File: src/rtl/ex_div.sv
// Iterative divider for the EX stage: DIV/DIVU/REM/REMU via restoring shift-subtract, one quotient bit per cycle.
// Latency XLEN+1 cycles (1 for divide-by-zero and signed overflow); holds the stage via stall_req and holds DONE while stall_in.
module ex_div #(
  parameter int XLEN = 32
) (
  input  logic            clk,
  input  logic            rst_n,
  input  logic            start,
  input  logic [1:0]      op,
  input  logic [XLEN-1:0] rs1,
  input  logic [XLEN-1:0] rs2,
  input  logic            flush,
  input  logic            stall_in,
  output logic            stall_req,
  output logic [XLEN-1:0] result,
  output logic            result_valid
);

  localparam int CW = $clog2(XLEN + 1);

  typedef enum logic [1:0] {IDLE, BUSY, DONE} state_e;

  state_e            state_q, state_d;
  logic [CW-1:0]     cnt_q, cnt_d;
  logic [1:0]        op_q, op_d;
  logic              neg_q, neg_d;
  logic [XLEN-1:0]   quo_q, quo_d;
  logic [XLEN-1:0]   dvs_q, dvs_d;
  logic [XLEN:0]     rem_q, rem_d;
  logic [XLEN-1:0]   result_q, result_d;

  logic              is_signed, rs1_neg, rs2_neg, div_zero, sgn_ovf, special, accept, last_step;
  logic [XLEN-1:0]   mag1, mag2, special_res, quo_step, raw_res, fixed_res;
  logic [XLEN+1:0]   shifted;
  logic [XLEN:0]     rem_step;
  logic              q_bit;

  assign is_signed = ~op[0];
  assign rs1_neg   = is_signed & rs1[XLEN-1];
  assign rs2_neg   = is_signed & rs2[XLEN-1];
  assign mag1      = rs1_neg ? -rs1 : rs1;
  assign mag2      = rs2_neg ? -rs2 : rs2;
  assign div_zero  = (rs2 == '0);
  assign sgn_ovf   = is_signed & (rs1 == {1'b1, {(XLEN-1){1'b0}}}) & (rs2 == '1);
  assign special   = div_zero | sgn_ovf;
  assign accept    = (state_q == IDLE) & start & ~flush;
  assign last_step = (state_q == BUSY) & (cnt_q == CW'(1));

  always_comb begin
    special_res = '0;
    if (div_zero) special_res = op[1] ? rs1 : '1;
    else          special_res = op[1] ? '0  : rs1;
  end

  // rem_q[XLEN] stays 0 (remainder < divisor); widening keeps the compare exact
  assign shifted   = {rem_q, quo_q[XLEN-1]};
  assign q_bit     = (shifted >= {2'b00, dvs_q});
  assign rem_step  = q_bit ? (XLEN+1)'(shifted - {2'b00, dvs_q}) : shifted[XLEN:0];
  assign quo_step  = {quo_q[XLEN-2:0], q_bit};
  assign raw_res   = op_q[1] ? rem_step[XLEN-1:0] : quo_step;
  assign fixed_res = neg_q ? -raw_res : raw_res;

  always_ff @(posedge clk or negedge rst_n) begin
    if (!rst_n) state_q <= IDLE;
    else        state_q <= state_d;
  end

  always_comb begin
    state_d = state_q;
    case (state_q)
      IDLE:    if (start) state_d = special ? DONE : BUSY;
      BUSY:    if (cnt_q == CW'(1)) state_d = DONE;
      DONE:    if (!stall_in) state_d = IDLE;
      default: state_d = IDLE;
    endcase
    if (flush) state_d = IDLE;
  end

  always_comb begin
    stall_req    = ~flush & (((state_q == IDLE) & start) | (state_q == BUSY));
    result_valid = (state_q == DONE);
  end

  always_comb begin
    cnt_d    = cnt_q;
    op_d     = op_q;
    neg_d    = neg_q;
    quo_d    = quo_q;
    dvs_d    = dvs_q;
    rem_d    = rem_q;
    result_d = result_q;
    if (accept) begin
      cnt_d = CW'(XLEN);
      op_d  = op;
      neg_d = op[1] ? rs1_neg : (rs1_neg ^ rs2_neg);
      quo_d = mag1;
      dvs_d = mag2;
      rem_d = '0;
      if (special) result_d = special_res;
    end else if ((state_q == BUSY) && !flush) begin
      cnt_d = cnt_q - CW'(1);
      quo_d = quo_step;
      rem_d = rem_step;
      if (last_step) result_d = fixed_res;
    end
  end

  always_ff @(posedge clk or negedge rst_n) begin
    if (!rst_n) begin
      cnt_q    <= '0;
      op_q     <= '0;
      neg_q    <= 1'b0;
      quo_q    <= '0;
      dvs_q    <= '0;
      rem_q    <= '0;
      result_q <= '0;
    end else begin
      cnt_q    <= cnt_d;
      op_q     <= op_d;
      neg_q    <= neg_d;
      quo_q    <= quo_d;
      dvs_q    <= dvs_d;
      rem_q    <= rem_d;
      result_q <= result_d;
    end
  end

  assign result = result_q;

endmodule

File: config.mk
export PLATFORM = ihp-sg13g2
export DESIGN_NAME = ex_div
export DESIGN_NICKNAME = d
export VERILOG_FILES = /design/src/rtl/ex_div.sv
export SDC_FILE = /design/constraint.sdc
export NUM_CORES = 1
export LEC_CHECK = 0
export ABC_AREA = 1
export BUFFER_PORTS_ARGS = -buffer_cell sg13g2_buf_2
export CAP_MARGIN = 40
export CORE_MARGIN = 30
export CORE_UTILIZATION = 50
export CTS_CLUSTER_DIAMETER = 30
export DETAILED_ROUTE_END_ITERATION = 12
export PLACE_DENSITY = 0.75
export SLEW_MARGIN = 0
export SYNTH_ARGS = -nofsm -noshare
export SYNTH_HDL_FRONTEND = slang
export SYNTH_SLANG_ARGS = --single-unit
File: constraint.sdc
create_clock -name clk -period 5.25 [get_ports clk]
set_clock_uncertainty 0.15 [all_clocks]
set_input_delay 0.525 -clock clk [delete_from_list [all_inputs] [get_ports clk]]
set_output_delay 0.525 -clock clk [all_outputs]
set_load 0.01 [all_outputs]
==> flow_metrics.env <==
export IMPL_ys_top_cells_by_area="dfrbpq_1 (37%), o21ai_1 (10%), nor2_1 (8.3%)"
export IMPL_p_comb_share_pct=37.2
export IMPL_routedWlPerCell_um=24.58
export IMPL_ys_types=31
export IMPL_yosys_register_bits=139
export IMPL_max_stage_delay_ns=0.25
export IMPL_clock_fmax_mhz=204.4
export IMPL_core_mm2=0.03629
export IMPL_dpl_hpwl_um=34610
export IMPL_finalHoldViolCount=0
export IMPL_clk_latency_ns=0.38
export IMPL_top_usage_layer="Metal2"
export IMPL_p_leak_nw=1038
export IMPL_failed_checks="max-fanout violations"
export IMPL_placed_area_mm2=0.01987
export IMPL_drv_cap=0
export IMPL_antenna_found_initial=0
export IMPL_grt_util_all_layers_pct=8.604
export IMPL_die_h_um=252.5
export IMPL_power_density_mw_per_mm2=257.1
export IMPL_cp_slowest_cell="dfrbpq_1"
export IMPL_cp_arrival_ns=5.00
export IMPL_synth_comb_area_leader="simple AND/OR/NAND/NOR gates"
export IMPL_dr_first_iter_drc_count=674
export IMPL_setup_tns_ns=0
export IMPL_status="finished with violations"
export IMPL_fin_crit_sh_pct=93.17
export IMPL_tritoncts="done"
export IMPL_drt_wl_total_um=42740
export IMPL_cts_hold_buf=0
export IMPL_grt_pass1_vias=10180
export IMPL_grt_pass1_wl_um=65350
export IMPL_metal2_usage_pct=21.02
export IMPL_die_x_um=252.5
export IMPL_reg2reg_from="dvs_q[0]$_DFFE_PN0P_"
export IMPL_p_total_mw=5.519
export IMPL_drc=0
export IMPL_clk_pin_slew_ns=0.03
export IMPL_syn_num_nets=1585
export IMPL_drtAntennaViolNets=0
export IMPL_synth_top_cell_area_share_pct=36.75
export IMPL_crit_start="dvs_q[0]$_DFFE_PN0P_"
export IMPL_dieArea_mm2=0.06377
export IMPL_nWellTaps=0
export IMPL_yosysTopAreaCell="dfrbpq_1"
export IMPL_synth_compound_area_share_pct=20.03
export IMPL_nets=1801
export IMPL_synth_area_mux_share_pct=0
export IMPL_fin_util_pct=59.15
export IMPL_synthTopCellsByCount="nor2_1 (213), o21ai_1 (213), nand2_1 (192)"
export IMPL_cts_root_buf="buf_8"
export IMPL_syn_area_per_cell_um2=12.24
export IMPL_critPathRequiredTime_ns=5.36
export IMPL_synth_main_ff_cell="dfrbpq_1"
export IMPL_synth_simple_area_share_pct=28.73
export IMPL_grt_max_degree=17
export IMPL_grt_util_metal4_pct=0.1069
export IMPL_slew_headroom_pct=83.64
export IMPL_place_congestion=0.5217
export IMPL_fin_ws_ns=0.3587
export IMPL_switching_share_pct=34.27
export IMPL_ios=105
export IMPL_io_buffers=104
export IMPL_hold_start="rem_q[18]$_DFFE_PN0P_"
export IMPL_grt_overflow=0
export IMPL_seqPwrFrac_pct=39.1
export IMPL_via_count=10580
export IMPL_finalSetupViolCount=0
export IMPL_synthCells=1514
export IMPL_end_kind="register"
export IMPL_worst_slew_pin_slew_ns=0.4102
export IMPL_pwr_share_clk_pct=23.7
export IMPL_slew_violations=0
export IMPL_h_tree_depth=5
export IMPL_cts_max_path_buffers=3
export IMPL_start_util_pct=51.07
export IMPL_p_int_mw=3.627
export IMPL_syn_area_mm2=0.01853
export IMPL_crit_fanout=8
export IMPL_power_switching_mw=1.891
export IMPL_final_area_mm2=0.02146
export IMPL_viasPerCell=6.084
export IMPL_vdd_drop_max_mv=5.910
export IMPL_synth_seq_area_share_pct=36.75
export IMPL_cts_buffers=49
export IMPL_yosys_warnings=1
export IMPL_insertedDiodeCount=0
export IMPL_path_class="reg -> reg"
export IMPL_synthToLayoutAreaGrowth_pct=15.82
export IMPL_cp_common_cell="nand2_2"
export IMPL_drive_gt1_share_pct=11.50
export IMPL_pre_cts_slack_ns=0.2961
export IMPL_drv_fanout=1
export IMPL_cts_sinks=139
export IMPL_holdCritPathClass="reg -> reg"
export IMPL_cp_start_kind="register"
export IMPL_synth_xor_area_share_pct=6.266
export IMPL_rows=50
export IMPL_first_pass_iters=5
export IMPL_period_minus_slack_ns=4.891
export IMPL_grt_use_metal3_pct=14.01
export IMPL_nFillCells=2053
## per-layer routing
| metal | routed length (µm) | up-vias |
|---|---|---|
| Metal1 | - | 5501 |
| Metal5 | 0 | - |
| Metal4 | 1920 | 2 |
| Metal2 | 21590 | 4785 |
| Metal3 | 19230 | 292 |
## state kept, by name (all words and copies together), names as in the netlist
name and count:
quo_q 32, cnt_q 6, op_q 1, dvs_q 32
result 32, state_q 2, rem_q 33, neg_q 1
## path summary, 6_finish.rpt
check	to	slack [ns]	depth (start not counted)
worst max-delay path	result[30]$_DFFE_PN0P_	0.36	51
worst min-delay path	rem_q[18]$_DFFE_PN0P_	0.14	2
worst max register to register	result[30]$_DFFE_PN0P_	0.36	51
worst min register to register	rem_q[18]$_DFFE_PN0P_	0.14	2
max in group asynchronous	dvs_q[10]$_DFFE_PN0P_	3.46	6
min in group asynchronous	result[25]$_DFFE_PN0P_	0.26	1
## layout make-up
cell class,count,area [µm²],share of cell area [%]
clock buffers,49,1504,7.008
clock inverters,11,59.88,0.2790
inverters,178,976.1,4.548
multi-input cells,1125,10200,47.51
flip-flops and latches,139,6809,31.72
repair buffers,237,1918,8.935
## cell usage in the layout, fill, tap and decap left out, types with 30 or more instances in the layout
cell type / count
dfrbpq_1: 139
buf_8: 33
a21oi_1: 137
o21ai_1: 213
buf_2: 105
nor3_1: 41
xnor2_1: 53
buf_1: 131
nand2_2: 30
nand2_1: 192
inv_1: 185
a22oi_1: 35
nand3_1: 60
nor2_1: 213
nand2b_1: 39
## critical path: cells and delay by family, from the launching register on
family                 cells  cell delay [ns]
flip-flops                 1             0.25
buffers and inverters      5             0.53
AND/OR/NAND/NOR           43             3.49
AO/OA/AOI/OAI              3             0.37
## timing repair
action | 4_1_cts | 5_1_grt
resized for setup | 0 | 0
setup buffers | 0 | 3
endpoints found under the setup margin | 0 | 8
## cell families after synthesis
| family | after synthesis |
|---|---|
| compound gates | 397 |
| buf+inv | 250 |
| flops | 139 |
| xor+xnor | 80 |
| simple gates | 648 |
## power by group through the flow
stage	clock network (mW)	registers [mW]	logic, mW
after floorplan	0	2.13	1.43
after global placement	0	2.16	1.97
after detailed placement	0	2.17	2.01
after CTS	1.31	2.16	2.03
after global routing	1.37	2.20	2.29
final	1.31	2.16	2.05
## stage by stage
stage	cells	hold slack [ns]
after floorplan	1514	0.1179
after global placement	1676	0.1289
after detailed placement	1676	0.1331
after CTS	1736	0.1415
after global routing	1739	0.1551
final	1739	0.1369
(Power assumes the default switching activity.)
